===== src/rtl/imu_frame_parser.sv =====
// Assembles 11-byte IMU frames (header, type, 8 payload bytes, checksum) from a UART byte
// stream, verifies the checksum and commits acc/gyro/angle words with per-type update pulses.
module imu_frame_parser #(
  parameter logic [7:0]  HDR_BYTE    = 8'h55,
  parameter int unsigned TIMEOUT_CYC = 250000,
  parameter int unsigned TO_W        = 18
) (
  input  logic        clk,
  input  logic        rst,
  input  logic [7:0]  byte_data,
  input  logic        byte_valid,
  output logic [15:0] acc_x,
  output logic [15:0] acc_y,
  output logic [15:0] acc_z,
  output logic [15:0] gyro_x,
  output logic [15:0] gyro_y,
  output logic [15:0] gyro_z,
  output logic [15:0] roll,
  output logic [15:0] pitch,
  output logic [15:0] yaw,
  output logic [15:0] temp,
  output logic        acc_upd,
  output logic        gyro_upd,
  output logic        ang_upd,
  output logic        frame_busy,
  output logic [7:0]  cksum_err_cnt,
  output logic [7:0]  timeout_cnt
);

  typedef enum logic [1:0] {StHunt, StType, StPayload, StCksum} state_e;

  localparam logic [TO_W-1:0] TimeoutVal = TO_W'(TIMEOUT_CYC);

  state_e            state_q, state_d;
  logic [2:0]        idx_q, idx_d;
  logic [7:0]        sum_q, sum_d;
  logic [1:0]        type_q, type_d;
  logic [7:0]        shadow_q [8];
  logic [7:0]        shadow_d [8];
  logic [TO_W-1:0]   to_cnt_q, to_cnt_d;
  logic [15:0]       acc_q [3];
  logic [15:0]       acc_d [3];
  logic [15:0]       gyro_q [3];
  logic [15:0]       gyro_d [3];
  logic [15:0]       ang_q [3];
  logic [15:0]       ang_d [3];
  logic [15:0]       temp_q, temp_d;
  logic              acc_upd_q, acc_upd_d;
  logic              gyro_upd_q, gyro_upd_d;
  logic              ang_upd_q, ang_upd_d;
  logic [7:0]        cksum_err_q, cksum_err_d;
  logic [7:0]        timeout_cnt_q, timeout_cnt_d;
  logic              commit;
  logic [15:0]       word [4];

  // Little-endian words from the completed shadow buffer.
  always_comb begin
    for (int k = 0; k < 4; k++) begin
      word[k] = {shadow_q[2*k+1], shadow_q[2*k]};
    end
  end

  always_comb begin
    state_d       = state_q;
    idx_d         = idx_q;
    sum_d         = sum_q;
    type_d        = type_q;
    shadow_d      = shadow_q;
    to_cnt_d      = to_cnt_q;
    cksum_err_d   = cksum_err_q;
    timeout_cnt_d = timeout_cnt_q;
    commit        = 1'b0;

    if (byte_valid) begin
      // A byte always wins over a timeout firing in the same cycle.
      to_cnt_d = '0;
      unique case (state_q)
        StHunt: begin
          if (byte_data == HDR_BYTE) begin
            state_d = StType;
            sum_d   = HDR_BYTE;
          end
        end
        StType: begin
          if (byte_data == 8'h51 || byte_data == 8'h52 || byte_data == 8'h53) begin
            type_d  = byte_data[1:0];
            sum_d   = sum_q + byte_data;
            idx_d   = 3'd0;
            state_d = StPayload;
          end else if (byte_data == HDR_BYTE) begin
            sum_d = HDR_BYTE;
          end else begin
            state_d = StHunt;
            sum_d   = '0;
          end
        end
        StPayload: begin
          shadow_d[idx_q] = byte_data;
          sum_d           = sum_q + byte_data;
          idx_d           = idx_q + 3'd1;
          if (idx_q == 3'd7) begin
            state_d = StCksum;
          end
        end
        StCksum: begin
          state_d = StHunt;
          sum_d   = '0;
          if (byte_data == sum_q) begin
            commit = 1'b1;
          end else if (cksum_err_q != 8'hFF) begin
            cksum_err_d = cksum_err_q + 8'd1;
          end
        end
        default: begin
          state_d = StHunt;
        end
      endcase
    end else if (state_q == StHunt) begin
      to_cnt_d = '0;
    end else if (to_cnt_q == TimeoutVal) begin
      state_d  = StHunt;
      sum_d    = '0;
      to_cnt_d = '0;
      if (timeout_cnt_q != 8'hFF) begin
        timeout_cnt_d = timeout_cnt_q + 8'd1;
      end
    end else begin
      to_cnt_d = to_cnt_q + TO_W'(1);
    end
  end

  // Output registers only change on a verified frame.
  always_comb begin
    acc_d      = acc_q;
    gyro_d     = gyro_q;
    ang_d      = ang_q;
    temp_d     = temp_q;
    acc_upd_d  = 1'b0;
    gyro_upd_d = 1'b0;
    ang_upd_d  = 1'b0;
    if (commit) begin
      unique case (type_q)
        2'd1: begin
          acc_d     = '{word[0], word[1], word[2]};
          temp_d    = word[3];
          acc_upd_d = 1'b1;
        end
        2'd2: begin
          gyro_d     = '{word[0], word[1], word[2]};
          temp_d     = word[3];
          gyro_upd_d = 1'b1;
        end
        2'd3: begin
          ang_d     = '{word[0], word[1], word[2]};
          temp_d    = word[3];
          ang_upd_d = 1'b1;
        end
        default: begin
          temp_d = temp_q;
        end
      endcase
    end
  end

  always_ff @(posedge clk) begin
    if (rst) begin
      state_q       <= StHunt;
      idx_q         <= '0;
      sum_q         <= '0;
      type_q        <= '0;
      shadow_q      <= '{default: '0};
      to_cnt_q      <= '0;
      acc_q         <= '{default: '0};
      gyro_q        <= '{default: '0};
      ang_q         <= '{default: '0};
      temp_q        <= '0;
      acc_upd_q     <= 1'b0;
      gyro_upd_q    <= 1'b0;
      ang_upd_q     <= 1'b0;
      cksum_err_q   <= '0;
      timeout_cnt_q <= '0;
    end else begin
      state_q       <= state_d;
      idx_q         <= idx_d;
      sum_q         <= sum_d;
      type_q        <= type_d;
      shadow_q      <= shadow_d;
      to_cnt_q      <= to_cnt_d;
      acc_q         <= acc_d;
      gyro_q        <= gyro_d;
      ang_q         <= ang_d;
      temp_q        <= temp_d;
      acc_upd_q     <= acc_upd_d;
      gyro_upd_q    <= gyro_upd_d;
      ang_upd_q     <= ang_upd_d;
      cksum_err_q   <= cksum_err_d;
      timeout_cnt_q <= timeout_cnt_d;
    end
  end

  assign acc_x         = acc_q[0];
  assign acc_y         = acc_q[1];
  assign acc_z         = acc_q[2];
  assign gyro_x        = gyro_q[0];
  assign gyro_y        = gyro_q[1];
  assign gyro_z        = gyro_q[2];
  assign roll          = ang_q[0];
  assign pitch         = ang_q[1];
  assign yaw           = ang_q[2];
  assign temp          = temp_q;
  assign acc_upd       = acc_upd_q;
  assign gyro_upd      = gyro_upd_q;
  assign ang_upd       = ang_upd_q;
  assign frame_busy    = (state_q != StHunt);
  assign cksum_err_cnt = cksum_err_q;
  assign timeout_cnt   = timeout_cnt_q;

endmodule


===== config.mk =====
export PLATFORM = ihp-sg13g2
export DESIGN_NAME = imu_frame_parser
export DESIGN_NICKNAME = d
export VERILOG_FILES = /design/src/rtl/imu_frame_parser.sv
export SDC_FILE = /design/constraint.sdc
export NUM_CORES = 1
export LEC_CHECK = 0
export BUFFER_PORTS_ARGS = -buffer_cell sg13g2_buf_2
export CAP_MARGIN = 5
export CORE_UTILIZATION = 25
export DETAILED_ROUTE_END_ITERATION = 8
export PLACE_DENSITY = 0.38
export SLEW_MARGIN = 20
export SYNTH_ARGS = -nofsm -noshare
export SYNTH_HDL_FRONTEND = slang
export SYNTH_SLANG_ARGS = --single-unit

===== constraint.sdc =====
create_clock -name clk -period 2.8 [get_ports clk]
set_clock_uncertainty 0.15 [all_clocks]
set_input_delay 0.56 -clock clk [delete_from_list [all_inputs] [get_ports clk]]
set_output_delay 0.56 -clock clk [all_outputs]
set_load 0.03 [all_outputs]

# [After elaboration in Yosys (flattened, before gate mapping)]
# Index checks and enable logic that the tools add are counted.
[op_classes] addsub=5 n_lt_le_gt_ge=2 eq_ne=20 muxes=26 n_bitwise=5 reduce_logical=21
[op_table] op="$bwmux W64" count=1
[op_table] op="$mux W8" count=6
[op_table] op="$eq A8 B7 Y1 const B" count=4
[op_table] op="$pmux W8 S4" count=1
[op_table] op="$demux W8 S3" count=1
[op_table] op="$add A18 B1 Y18 const B" count=1
[op_table] op="$eq A18 B18 Y1 const B" count=1
[op_table] op="$add A8 B1 Y8 const B" count=2
[op_table] op="$ne A8 B8 Y1 const B" count=2
[op_table] op="$mux W2" count=7
[op_table] op="$reduce_and A2 Y1" count=5
[op_table] op="$reduce_and A3 Y1" count=3
[op_table] op="$add A8 B8 Y8" count=1
[op_table] op="$eq A2 B2 Y1 const B" count=4
[op_table] op="$eq A8 B8 Y1" count=1
[op_table] op="$pmux W2 S4" count=1
[op_table] op="$reduce_and A4 Y1" count=2
[op_table] op="$mux W7" count=1
[op_table] op="$mux W1" count=6
[op_table] op="$ne A2 B2 Y1 const B" count=3
[op_table] op="$pmux W3 S2" count=1
[op_table] op="$reduce_bool A2 Y1" count=3
[op_table] op="$reduce_and A5 Y1" count=1
[op_table] op="$eq A2 B1 Y1 const B" count=2
[op_table] op="other kinds (15)" count=19
[word_totals] ff_bits=276 inputBits=11 out_inout_bits=180 elab_cells=107

# [Longest topological paths before layout]
# Gate-level depths: netlist (run 1).
[depth] word_depth=6 depth_mapped=11 mapped_depth_nobuf=7

# [Worst setup path after synthesis (run 1)]
# Ideal clock, no wire load.
[synth_path] path_type="input port to flip-flop" startpoint="in byte_data[0]" endpoint="reg acc_q (netlist bit acc_x[0])" setup_time_ns=0.128 arrival_ns=1.677 required_time_ns=2.522 path_slack_ns=0.844 stages=10 path_buffers=3 path_cell_list="buf_4 > xnor2_1 > nand4_1 > nor4_2 > nand2_2 > nor2_2 > buf_8 > buf_16 > nand2_2 > a21oi_2"
[synth_via] elab_chain_cells=5
[synth_rtl] item="start, declared" line_no="10" source="input logic [7:0] byte_data,"
[synth_rtl] item="$eq A8 B8 Y1" line_no="108" source="if (byte_data == sum_q) begin"
[synth_rtl] item="$mux W1" line_no="108"
[synth_rtl] item="$mux W1" line_no="77" source="unique case (state_q)"
[synth_rtl] item="$mux W1" line_no="74" source="if (byte_valid) begin"
[synth_rtl] item="$reduce_and A2 Y1 (no line)"
[synth_rtl] item="end signal, assigned" line_no="173" source="acc_q <= '{default: '0};"
[synth_rtl] item="end signal, assigned" line_no="189" source="acc_q <= acc_d;"
[synth_rtl] item="end, declared" line_no="41" source="logic [15:0] acc_q [3];"
# Every way passes these cells.
# A chain may end at the register's enable or synchronous reset.

# [Worst setup path after layout (run 1)]
[layout_path] startpoint="in byte_data[1]" endpoint="reg sum_q[5]"
[layout_via] elab_chain_cells=6 elab_cells_between_ends=12 cone_classes="add/sub: 1; eq/ne: 5; mux: 3; reduce/logical: 3"
[layout_rtl] item="branches (longest 6 deep; another with $add A8 B8 Y8)"
[layout_rtl] item="end signal, assigned" line_no="185" source="sum_q <= sum_d;"
[layout_rtl] item="end, declared" line_no="36" source="logic [7:0] sum_q, sum_d;"
# Parallel ways; which one is timed is not known.

==> metrics, run 1 <==
outcome finished, final reports clean; Syn. warnings 1; Tcrit/Tclk final 0.786; worst hold slack across all endpoints roughly 140 ps; number of instances in the placed design between 1,500 and 2,000; worst reg-to-reg path cell count 9; arrival time of the worst setup path 2200 ps; LEAKAGE slightly above 4000 nW; uppermost layer routed Metal4; highest fanout seen on the critical path 6; effective utilization at floorplan 0.254; Total GRT Usage 0.0625; via count of the first global-routing pass 10,800; n_diodes 0; library cell appearing most often on the critical path sg13g2_buf_1; Worst Tran Pin Value 419 ps; number of vias per cell after detailed routing 5.26; total congestion overflow 0; number of buffers on the longest clock path 3; critical path endpoint sum_q[5]$_SDFFE_PP0P_; xor and xnor fraction of the mapped netlist area 0.0253; power density cells 321 nW/um^2; number of antenna violations at the first check in global routing 0; Post-Route Utilization 0.316; post-synthesis compound-gate area fraction 0.118; Sum Neg Setup Slack 0 ps; die width 342 microns; Required @ worst endpoint 2800 ps; Bufs and invs on worst path 3; worst skew pair latency approximately 280 ps; CTS root buffer sg13g2_buf_16; main combinational cell family by area after synthesis simple AND/OR/NAND/NOR gates; family with the most delay on the worst path buffers and inverters; tap cells 0; wire length the detailed router placed on Metal2 28,900 microns; count of boundary I/O pins ~190; violation count after the first detailed-route iteration 348; endpoints failing setup 0; remaining antenna violation count 0; Synth Flop Type sg13g2_dfrbpq_1; drt wl/cell 29.6 microns; residual DRC count 0; Max-Cap Viols 0; Worst R2R Start sum_q[4]$_SDFFE_PP0P_; Post-CTS Setup Bufs 0; slack of the worst reg-to-reg path ~820 ps; fmax 454 MHz; Synth Area per Inst 17.3 sq um; min Tclk post-route 2200 ps; post-route cell area 29,200 sq um; Metal3 WL post-DR 26,500 microns; cell chain of the critical path buf_2, buf_1, buf_1, nor2_1, or2_1, a22oi_1, nand3b_1, xor2_1, mux2_1, a21oi_1; IO Port Bufs 190; total routed wirelength 56,000 microns; dpl ws 319 ps; Die H around 340 microns; number of search-and-repair iterations in the first detailed-routing pass 4; sort of element at the start of the critical path input port; routability congestion estimate 0.491; source of the critical timing path byte_data[1]; DP Wirelength 42,400 microns; hold buffer count at CTS 0; Resized cells post-CTS 0; fraction of synthesized area in multiplexers 0.00308; most common library cell in the layout ignoring fill and taps sg13g2_nand2_1; total length of routed Metal4 wires 535 microns; Crit path largest cell delay 300 ps; unrepaired setup endpoints after global routing no; instance area after placement ~27,000 sq um; most frequent cells in the layout sg13g2_nand2_1, sg13g2_dfrbpq_1, sg13g2_tiehi, sg13g2_buf_2, sg13g2_a21oi_1; simple logic cell fraction of the synthesized area 0.217; number of max-fanout violations in the final report 0; endpoints failing hold 0; Layout Area Growth over Synthesis 24.2%; remaining max-slew budget at the tightest pin 0.833; worst hold-check path type register to register; Power Total 9.40 mW; Worst R2R End yaw[13]$_SDFFE_PP0P_; Synth cell types 36; clock tree from TritonCTS built; CTS clock-pin slew for the worst setup and hold paths 20 ps; TritonCTS Buffers 44; core footprint between 90,000 and 100,000 sq um; number of nets in the layout between 1,500 and 2,000; fraction of final layout cells with drive strength greater than 1 0.191; flop and latch count out of synthesis 276; Mapped Area about 24,000 sq um; setup ws final 600 ps; wire length of the first global-routing pass 82,500 microns; total stage count of the critical path 10; total number of H-tree levels 3; Peak VDD IR 21.9 mV; Post-Syn Instances roughly 1,400; row count 80; type of destination of the critical path register; cell with the largest stage delay on the worst path sg13g2_buf_1; largest net degree at the start of global routing 9; non-filler instance count after layout 1,892; number of clock sinks seen by CTS 276; post-synthesis sequential area ratio 0.574; routed via count ~10,000; Setup CP Type input port to register; number of pins exceeding their max-slew limit in the final report 0; full die area ~120,000 sq um
==> metal layers <==
metal   vias to the layer above  track usage
Metal4                        0            0
Metal5                        -            0
Metal1                     5464            -
Metal2                     4444        0.145
Metal3                       49        0.108
==> report_power, final <==
part | internal, mW | switching [mW]
Clock | 2.55 | 1.28
Combinational | 0.0433 | 0.152
Sequential | 5.36 | 0.0109
Total | 7.95 | 1.45
==> worst min-delay path by stage <==
stage / startpoint / to / depth (start not counted)
2_1_floorplan: shadow_q[0]$_SDFFE_PP0P_ / shadow_q[0]$_SDFFE_PP0P_ / 2
3_5_place_dp: temp[12]$_SDFFE_PP0P_ / temp[12]$_SDFFE_PP0P_ / 2
3_3_place_gp: temp[15]$_SDFFE_PP0P_ / temp[15]$_SDFFE_PP0P_ / 2
5_1_grt: temp[12]$_SDFFE_PP0P_ / temp[12]$_SDFFE_PP0P_ / 2
6_report: temp[12]$_SDFFE_PP0P_ / temp[12]$_SDFFE_PP0P_ / 2
4_1_cts: temp[12]$_SDFFE_PP0P_ / temp[12]$_SDFFE_PP0P_ / 2
==> cell families (layout without fill, tap and decap cells) <==
group | count (synthesis) | count (layout)
AO/OA/AOI/OAI | 277 | 277
buffers and inverters | 135 | 390
multiplexers | 4 | 4
other | 1 | 276
AND/OR/NAND/NOR | 628 | 628
XOR/XNOR | 41 | 41
flip-flops | 276 | 276
==> worst min-delay path, stage by stage (launching register included) <==
cell             delay, ps
sg13g2_dfrbpq_1        170
sg13g2_nand2_1          30
sg13g2_a21oi_1          50
==> cell type report <==
type / instances / area [sq um]
Multi-Input combinational cell: 950 / 8570
Clock inverter: 1 / 10.9
Fill cell: 6245 / 63400
Timing Repair Buffer: 320 / 2800
Clock buffer: 49 / 2220
Inverter: 20 / 109
Tie cell: 276 / 2000
Sequential cell: 276 / 13500
==> Yosys cell counts (13+ instances only) <==
cell,n,area share
sg13g2_dfrbpq_1,276,0.57
sg13g2_buf_1,59,0.018
sg13g2_buf_8,13,0.013
sg13g2_buf_2,28,0.011
sg13g2_nand2b_1,40,0.015
sg13g2_nor2_1,70,0.022
sg13g2_nand3_1,18,0.0069
sg13g2_xor2_1,16,0.0099
sg13g2_inv_1,20,0.0046
sg13g2_nand2_2,51,0.024
sg13g2_a21oi_2,40,0.025
sg13g2_a21oi_1,201,0.077
sg13g2_o21ai_1,21,0.0081
sg13g2_nand4_1,14,0.0065
sg13g2_nand2_1,382,0.12
sg13g2_xnor2_1,25,0.015
==> sequential cells by signal (all words and copies together), names as in the netlist, 16 cells and up <==
| signal | cells |
|---|---|
| acc_z | 16 |
| roll | 16 |
| gyro_y | 16 |
| pitch | 16 |
| acc_y | 16 |
| shadow_q | 64 |
| to_cnt_q | 18 |
| yaw | 16 |
| acc_x | 16 |
| gyro_z | 16 |
| gyro_x | 16 |
| temp | 16 |
No activity file was read; power rests on OpenSTA's default activity.
==> inputs of run 2 (changes only) <==
--- a/config.mk
+++ b/config.mk
@@ -9,7 +9,7 @@
 export CAP_MARGIN = 5
 export CORE_UTILIZATION = 25
 export DETAILED_ROUTE_END_ITERATION = 8
-export PLACE_DENSITY = 0.38
+export PLACE_DENSITY = 0.4
 export SLEW_MARGIN = 20
 export SYNTH_ARGS = -nofsm -noshare
 export SYNTH_HDL_FRONTEND = slang
==> constraint.sdc (replaced) <==
create_clock -name clk -period 1.9 [get_ports clk]
set_clock_uncertainty 0.15 [all_clocks]
set_input_delay 0.38 -clock clk [delete_from_list [all_inputs] [get_ports clk]]
set_output_delay 0.38 -clock clk [all_outputs]
set_load 0.03 [all_outputs]
==> run 2 against run 1 <==
  * Non-clock buffer count is 57 higher
  * Critical endpoint is now acc_z[2]$_SDFFE_PP0P_
  * Hold slack got worse by 1.0 ps
  * Final area increased by 3.4%
  * Final cell count up 3.0%
  * Total power is 48% higher
  * Sequential share of layout area down 1.5 points
  * Via count grew 0.41%
  * Largest power group unchanged
==> metrics, run 2 (synthesis results as in run 1) <==
via count of the first global-routing pass about 11,000; number of nets in the layout 1,956; number of vias per cell after detailed routing between 5 and 6; Hold Path Depth 2; CTS clock-pin slew for the worst setup and hold paths 30 ps; cell chain of the critical path xnor2_1, nand4_1, nor4_2, buf_8, nand2_2, nor2_2, buf_4, buf_8, nand2_1, a21oi_1; min Tclk post-route about 1700 ps; proportion of power drawn by combinational gates 0.022; CTS root buffer sg13g2_buf_16; routed via count 9,998; endpoints failing setup 0; Worst Tran Pin Value roughly 340 ps; number of buffers on the longest clock path 3; Bufs and invs on worst path 3; arrival time of the worst setup path 1700 ps; Regs by FF count shadow_q: 64 flops, to_cnt_q: 18 flops; instance area after placement 28,000 sq um; IO Port Bufs 190; residual DRC count 0; remaining antenna violation count 0; worst hold-check path type register to register; hold_sp temp[5]$_SDFFE_PP0P_; worst min-delay path endpoint temp[5]$_SDFFE_PP0P_; full die area 117,000 sq um; Setup CP Type register to register; sequential share of power 0.570; number of pins exceeding their max-slew limit in the final report 0; Resized cells post-CTS 0; Largest register FFs 64; Total GRT Usage 0.0614; Worst R2R Start sum_q[7]$_SDFFE_PP0P_; most common library cell in the layout ignoring fill and taps sg13g2_nand2_1; largest net degree at the start of global routing 9; number of instances in the placed design approximately 1,900; fmax 581 MHz; worst skew pair latency 270 ps; switching share of total power 0.154; total congestion overflow 0; total length of routed Metal4 wires 171 microns; Max-Cap Viols 0; cell with the largest stage delay on the worst path sg13g2_dfrbpq_1; total number of H-tree levels 3; number of clock sinks seen by CTS 276; violation count after the first detailed-route iteration 313; DP Wirelength 42,300 microns; number of search-and-repair iterations in the first detailed-routing pass 4; Internal Pwr Total 11.7 mW; row count 80; Peak VDD IR 14.8 mV; Power Total between 10 and 15 mW; outcome finished, final reports clean; family with the most delay on the worst path simple AND/OR/NAND/NOR gates; unrepaired setup endpoints after global routing no; non-filler instance count after layout 1,949; slack of the worst reg-to-reg path 180 ps; routability congestion estimate a little under 0.5; fraction of final layout cells with drive strength greater than 1 0.213; number of antenna violations at the first check in global routing 0; sort of element at the start of the critical path register; LEAKAGE 4030 nW; Tcrit/Tclk final 0.906; number of max-fanout violations in the final report 0; post-route cell area 30,200 sq um; Layout Area Growth over Synthesis 28.5%; tap cells 0; sw power 2.13 mW; wire length of the first global-routing pass 81,900 microns; Required @ worst endpoint 1880 ps; endpoints failing hold 0; core footprint 92,600 sq um; n_diodes 0; drt wl/cell 28.2 microns; power density cells 458 nW/um^2; die width 342 microns; Crit path largest cell delay 270 ps; most frequent cells in the layout sg13g2_nand2_1, sg13g2_dfrbpq_1, sg13g2_tiehi, sg13g2_buf_2, sg13g2_a21oi_1; type of destination of the critical path register; library cell appearing most often on the critical path sg13g2_buf_8; clock tree from TritonCTS built; wire length the detailed router placed on Metal2 28,600 microns; count of boundary I/O pins 191; worst reg-to-reg path cell count 10; total routed wirelength 54,900 microns; Reg with most FFs shadow_q; Worst R2R End acc_z[2]$_SDFFE_PP0P_; remaining max-slew budget at the tightest pin 0.863; Metal3 WL post-DR ~26,000 microns; TritonCTS Buffers 44; effective utilization at floorplan 0.254; Clk pwr share 0.408; Die H 342 microns; highest fanout seen on the critical path 8
[run 2: power by group through the flow]
| stage | Sequential (mW) | Combinational (mW) | Clock (mW) |
|---|---|---|---|
| 6_report | 7.91 | 0.304 | 5.65 |
| 4_1_cts | 7.90 | 0.304 | 5.78 |
| 2_1_floorplan | 7.96 | 0.206 | 0 |
| 5_1_grt | 7.90 | 0.348 | 6.03 |
| 3_3_place_gp | 7.97 | 0.303 | 0 |
| 3_5_place_dp | 7.97 | 0.304 | 0 |
[run 2: worst min-delay path, cell delays in order (launching register included)]
cell             delay, ps
sg13g2_dfrbpq_1        170
sg13g2_nand2_1          30
sg13g2_a21oi_1          50
[run 2: worst max-delay path by stage]
| stage | from | to | slack [ps] | cells after the start |
|---|---|---|---|---|
| 6_report | sum_q[7]$_SDFFE_PP0P_ | acc_z[2]$_SDFFE_PP0P_ | 180 | 10 |
| 2_1_floorplan | byte_data[0] | acc_x[0]$_SDFFE_PP0P_ | 120 | 10 |
| 3_5_place_dp | byte_data[4] | sum_q[6]$_SDFFE_PP0P_ | -110 | 10 |
| 5_1_grt | sum_q[7]$_SDFFE_PP0P_ | gyro_x[0]$_SDFFE_PP0P_ | 10 | 10 |
| 3_3_place_gp | byte_data[4] | sum_q[6]$_SDFFE_PP0P_ | -80 | 10 |
| 4_1_cts | sum_q[7]$_SDFFE_PP0P_ | roll[12]$_SDFFE_PP0P_ | 140 | 9 |
[run 2: metal layers]
layer / up-vias / global-route usage / share of wire
Metal1: 5572 / - / -
Metal2: 4397 / 0.140 / 0.52
Metal3: 29 / 0.108 / 0.48
Metal4: 0 / 0 / 0.0031
Metal5: - / 0 / 0
[run 2: through the flow]
stage	worst slack [ps]	setup TNS (ps)	util	hold WS [ps]
floorplan	124	0	-	128
global placement	-80.1	-197	0.303	136
detailed placement	-111	-333	0.303	137
CTS	137	0	0.327	133
global route	11.6	0	0.327	150
finish	179	0	0.327	140
[run 2: cell type report]
type	instances	area, sq um
Fill cell	6129	62400
Clock inverter	1	10.9
Tie cell	276	2000
Timing Repair Buffer	377	3810
Multi-Input combinational cell	950	8570
Clock buffer	49	2220
Inverter	20	109
Sequential cell	276	13500
[run 2: repair_timing]
item,CTS,global route
hold buffers,0,0
setup buffers,0,0
hold endpoints to repair,0,0
endpoints found under the setup margin,0,1
==> inputs of run 3 (changes only) <==
--- a/config.mk
+++ b/config.mk
@@ -7,9 +7,10 @@
 export LEC_CHECK = 0
 export BUFFER_PORTS_ARGS = -buffer_cell sg13g2_buf_2
 export CAP_MARGIN = 5
-export CORE_UTILIZATION = 25
+export CORE_UTILIZATION = 52
 export DETAILED_ROUTE_END_ITERATION = 8
-export PLACE_DENSITY = 0.4
+export PLACE_DENSITY = 0.75
+export SKIP_LAST_GASP = 1
 export SLEW_MARGIN = 20
 export SYNTH_ARGS = -nofsm -noshare
 export SYNTH_HDL_FRONTEND = slang
==> constraint.sdc (replaced) <==
create_clock -name clk -period 1.9 [get_ports clk]
set_clock_uncertainty 0.15 [all_clocks]
set_input_delay 0.19 -clock clk [delete_from_list [all_inputs] [get_ports clk]]
set_output_delay 0.19 -clock clk [all_outputs]
set_load 0.03 [all_outputs]
==> run 3 against run 2 <==
  * Via count rose by 3.3%
  * Non-clock buffer count fell by 33
  * Highest routed layer unchanged
  * Final area down 3.1%
  * Total power shrank 3.8%
  * Wire length fell by 13%
  * Final cell count down 1.7%
  * Clock power decreased by 9.0%
  * Critical path type unchanged
  * Count of clock-buffer cells in the layout did not move
==> metrics, run 3 (synthesis results as in run 1) <==
number of pins exceeding their max-slew limit in the final report 0; Largest register FFs 64; sequential share of power 0.593; non-filler instance count after layout 1,916; Regs by FF count shadow_q: 64 flops, to_cnt_q: 18 flops; number of antenna violations at the first check in global routing 0; die width 248 microns; Internal Pwr Total 11.4 mW; Worst R2R End acc_x[6]$_SDFFE_PP0P_; n_diodes 0; most frequent cells in the layout sg13g2_nand2_1, sg13g2_dfrbpq_1, sg13g2_tiehi, sg13g2_buf_2, sg13g2_a21oi_1; slack of the worst reg-to-reg path 70 ps; LEAKAGE 1090 nW; setup ws final 74.6 ps; worst hold-check path type input port to register; Peak VDD IR about 13 mV; residual DRC count 0; full die area 61,400 sq um; Reg with most FFs shadow_q; most common library cell in the layout ignoring fill and taps sg13g2_nand2_1; Clk pwr share 0.385; Hold Path Depth 3; number of nets in the layout 1,923; sort of element at the start of the critical path register; worst hold slack across all endpoints 41.8 ps; wire length of the first global-routing pass 74,300 microns; min Tclk post-route 1830 ps; Required @ worst endpoint between 1500 and 2000 ps; remaining antenna violation count 0; core footprint 44,100 sq um; drt wl/cell 24.9 microns; outcome finished, final reports clean; IO Port Bufs 190; Filler cells between 2,000 and 2,500; remaining max-slew budget at the tightest pin 0.846; endpoints failing setup 0; CTS clock-pin slew for the worst setup and hold paths 30 ps; worst min-delay path endpoint to_cnt_q[0]$_SDFF_PP0_; Layout Area Growth over Synthesis 24.5%; Setup CP Type register to register; DP Wirelength 36,900 microns; total routed wirelength between 40,000 and 50,000 microns; type of destination of the critical path register; number of search-and-repair iterations in the first detailed-routing pass 5; highest fanout seen on the critical path 8; Tcrit/Tclk final 0.961; switching share of total power 0.148; total congestion overflow 0; dpl ws -14.1 ps; endpoints failing hold 0; CTS root buffer sg13g2_buf_8; Die H 248 microns; count of boundary I/O pins 191; Sum Neg Setup Slack 0 ps; routability congestion estimate 0.527; via count of the first global-routing pass 10,800; clock tree from TritonCTS built; Worst R2R Start sum_q[4]$_SDFFE_PP0P_; tap cells 0; worst skew pair latency 310 ps; power density cells 455 nW/um^2; Total GRT Usage 0.102; number of buffers on the longest clock path 3; number of max-fanout violations in the final report 0; number of instances in the placed design 1,860; fmax 548 MHz; total number of H-tree levels 3; Max-Cap Viols 0; worst reg-to-reg path cell count 9; TritonCTS Buffers between 40 and 50; number of vias per cell after detailed routing between 5 and 6; violation count after the first detailed-route iteration 527; post-route cell area about 29,000 sq um; routed via count roughly 10,000; effective utilization at floorplan 0.534; fraction of final layout cells with drive strength greater than 1 0.198; largest net degree at the start of global routing 9; row count between 50 and 60; hold_sp byte_valid; Worst Tran Pin Value 386 ps; number of clock sinks seen by CTS 276; proportion of power drawn by combinational gates 0.022; instance area after placement approximately 27,000 sq um; sw power 1.97 mW; arrival time of the worst setup path between 1500 and 2000 ps
## run 3: final cells by class
cell class              count  area [sq um]  share of cell area
clock buffers              49          2030              0.0691
clock inverters             1          10.9            0.000371
inverters                  20           109             0.00371
multi-input cells         950          8570               0.292
flip-flops and latches    276         13500               0.461
tie cells                 276          2000              0.0683
repair buffers            344          3070               0.105
## run 3: how the worst max path moves through the flow
stage                               start  cells past startpoint  slack (ps)                     end
finish              sum_q[4]$_SDFFE_PP0P_                      9          70   acc_x[6]$_SDFFE_PP0P_
global route        sum_q[4]$_SDFFE_PP0P_                      9          -5  acc_x[11]$_SDFFE_PP0P_
CTS                 sum_q[4]$_SDFFE_PP0P_                      9          10    yaw[14]$_SDFFE_PP0P_
detailed placement           byte_data[4]                      9         -10   sum_q[5]$_SDFFE_PP0P_
global placement             byte_data[4]                      9          30   sum_q[5]$_SDFFE_PP0P_
floorplan                    byte_data[0]                     10         310   acc_x[0]$_SDFFE_PP0P_
## run 3: routing by layer
metal,vias up,wire (microns),part of all wire,global-route usage
Metal5,-,0,0,0
Metal4,0,1250,0.026,0
Metal3,184,20500,0.43,0.158
Metal2,4643,26000,0.54,0.261
Metal1,5505,-,-,-
## run 3: power groups by stage
stage | Combinational (mW) | Clock, mW | Sequential, mW
3_3_place_gp | 0.272 | 0 | 7.97
3_5_place_dp | 0.274 | 0 | 7.97
5_1_grt | 0.331 | 5.39 | 7.90
6_report | 0.294 | 5.14 | 7.91
2_1_floorplan | 0.206 | 0 | 7.96
4_1_cts | 0.279 | 5.19 | 7.90
## run 3: worst max-delay path: stages (launching register included)
cell and delay, ps:
sg13g2_dfrbpq_1 250, sg13g2_xnor2_1 150, sg13g2_nand4_1 190, sg13g2_nor4_2 180
sg13g2_buf_2 150, sg13g2_nand3_1 140, sg13g2_buf_1 170, sg13g2_buf_1 180
sg13g2_nand2_1 70, sg13g2_a21oi_1 70
## run 3: what timing repair did
item	CTS	global route
hold buffers	2	0
gates resized for setup	0	4
endpoints found under the hold margin	4	0
setup buffers	0	4
setup endpoints to repair	5	123
pin swaps	1	4
## run 3: through the flow
| step | util | total power [mW] |
|---|---|---|
| 6_report | 0.665 | 13.3 |
| 5_1_grt | 0.665 | 13.6 |
| 4_1_cts | 0.664 | 13.4 |
| 3_5_place_dp | 0.617 | 8.25 |
| 3_3_place_gp | 0.617 | 8.24 |
| 2_1_floorplan | - | 8.17 |
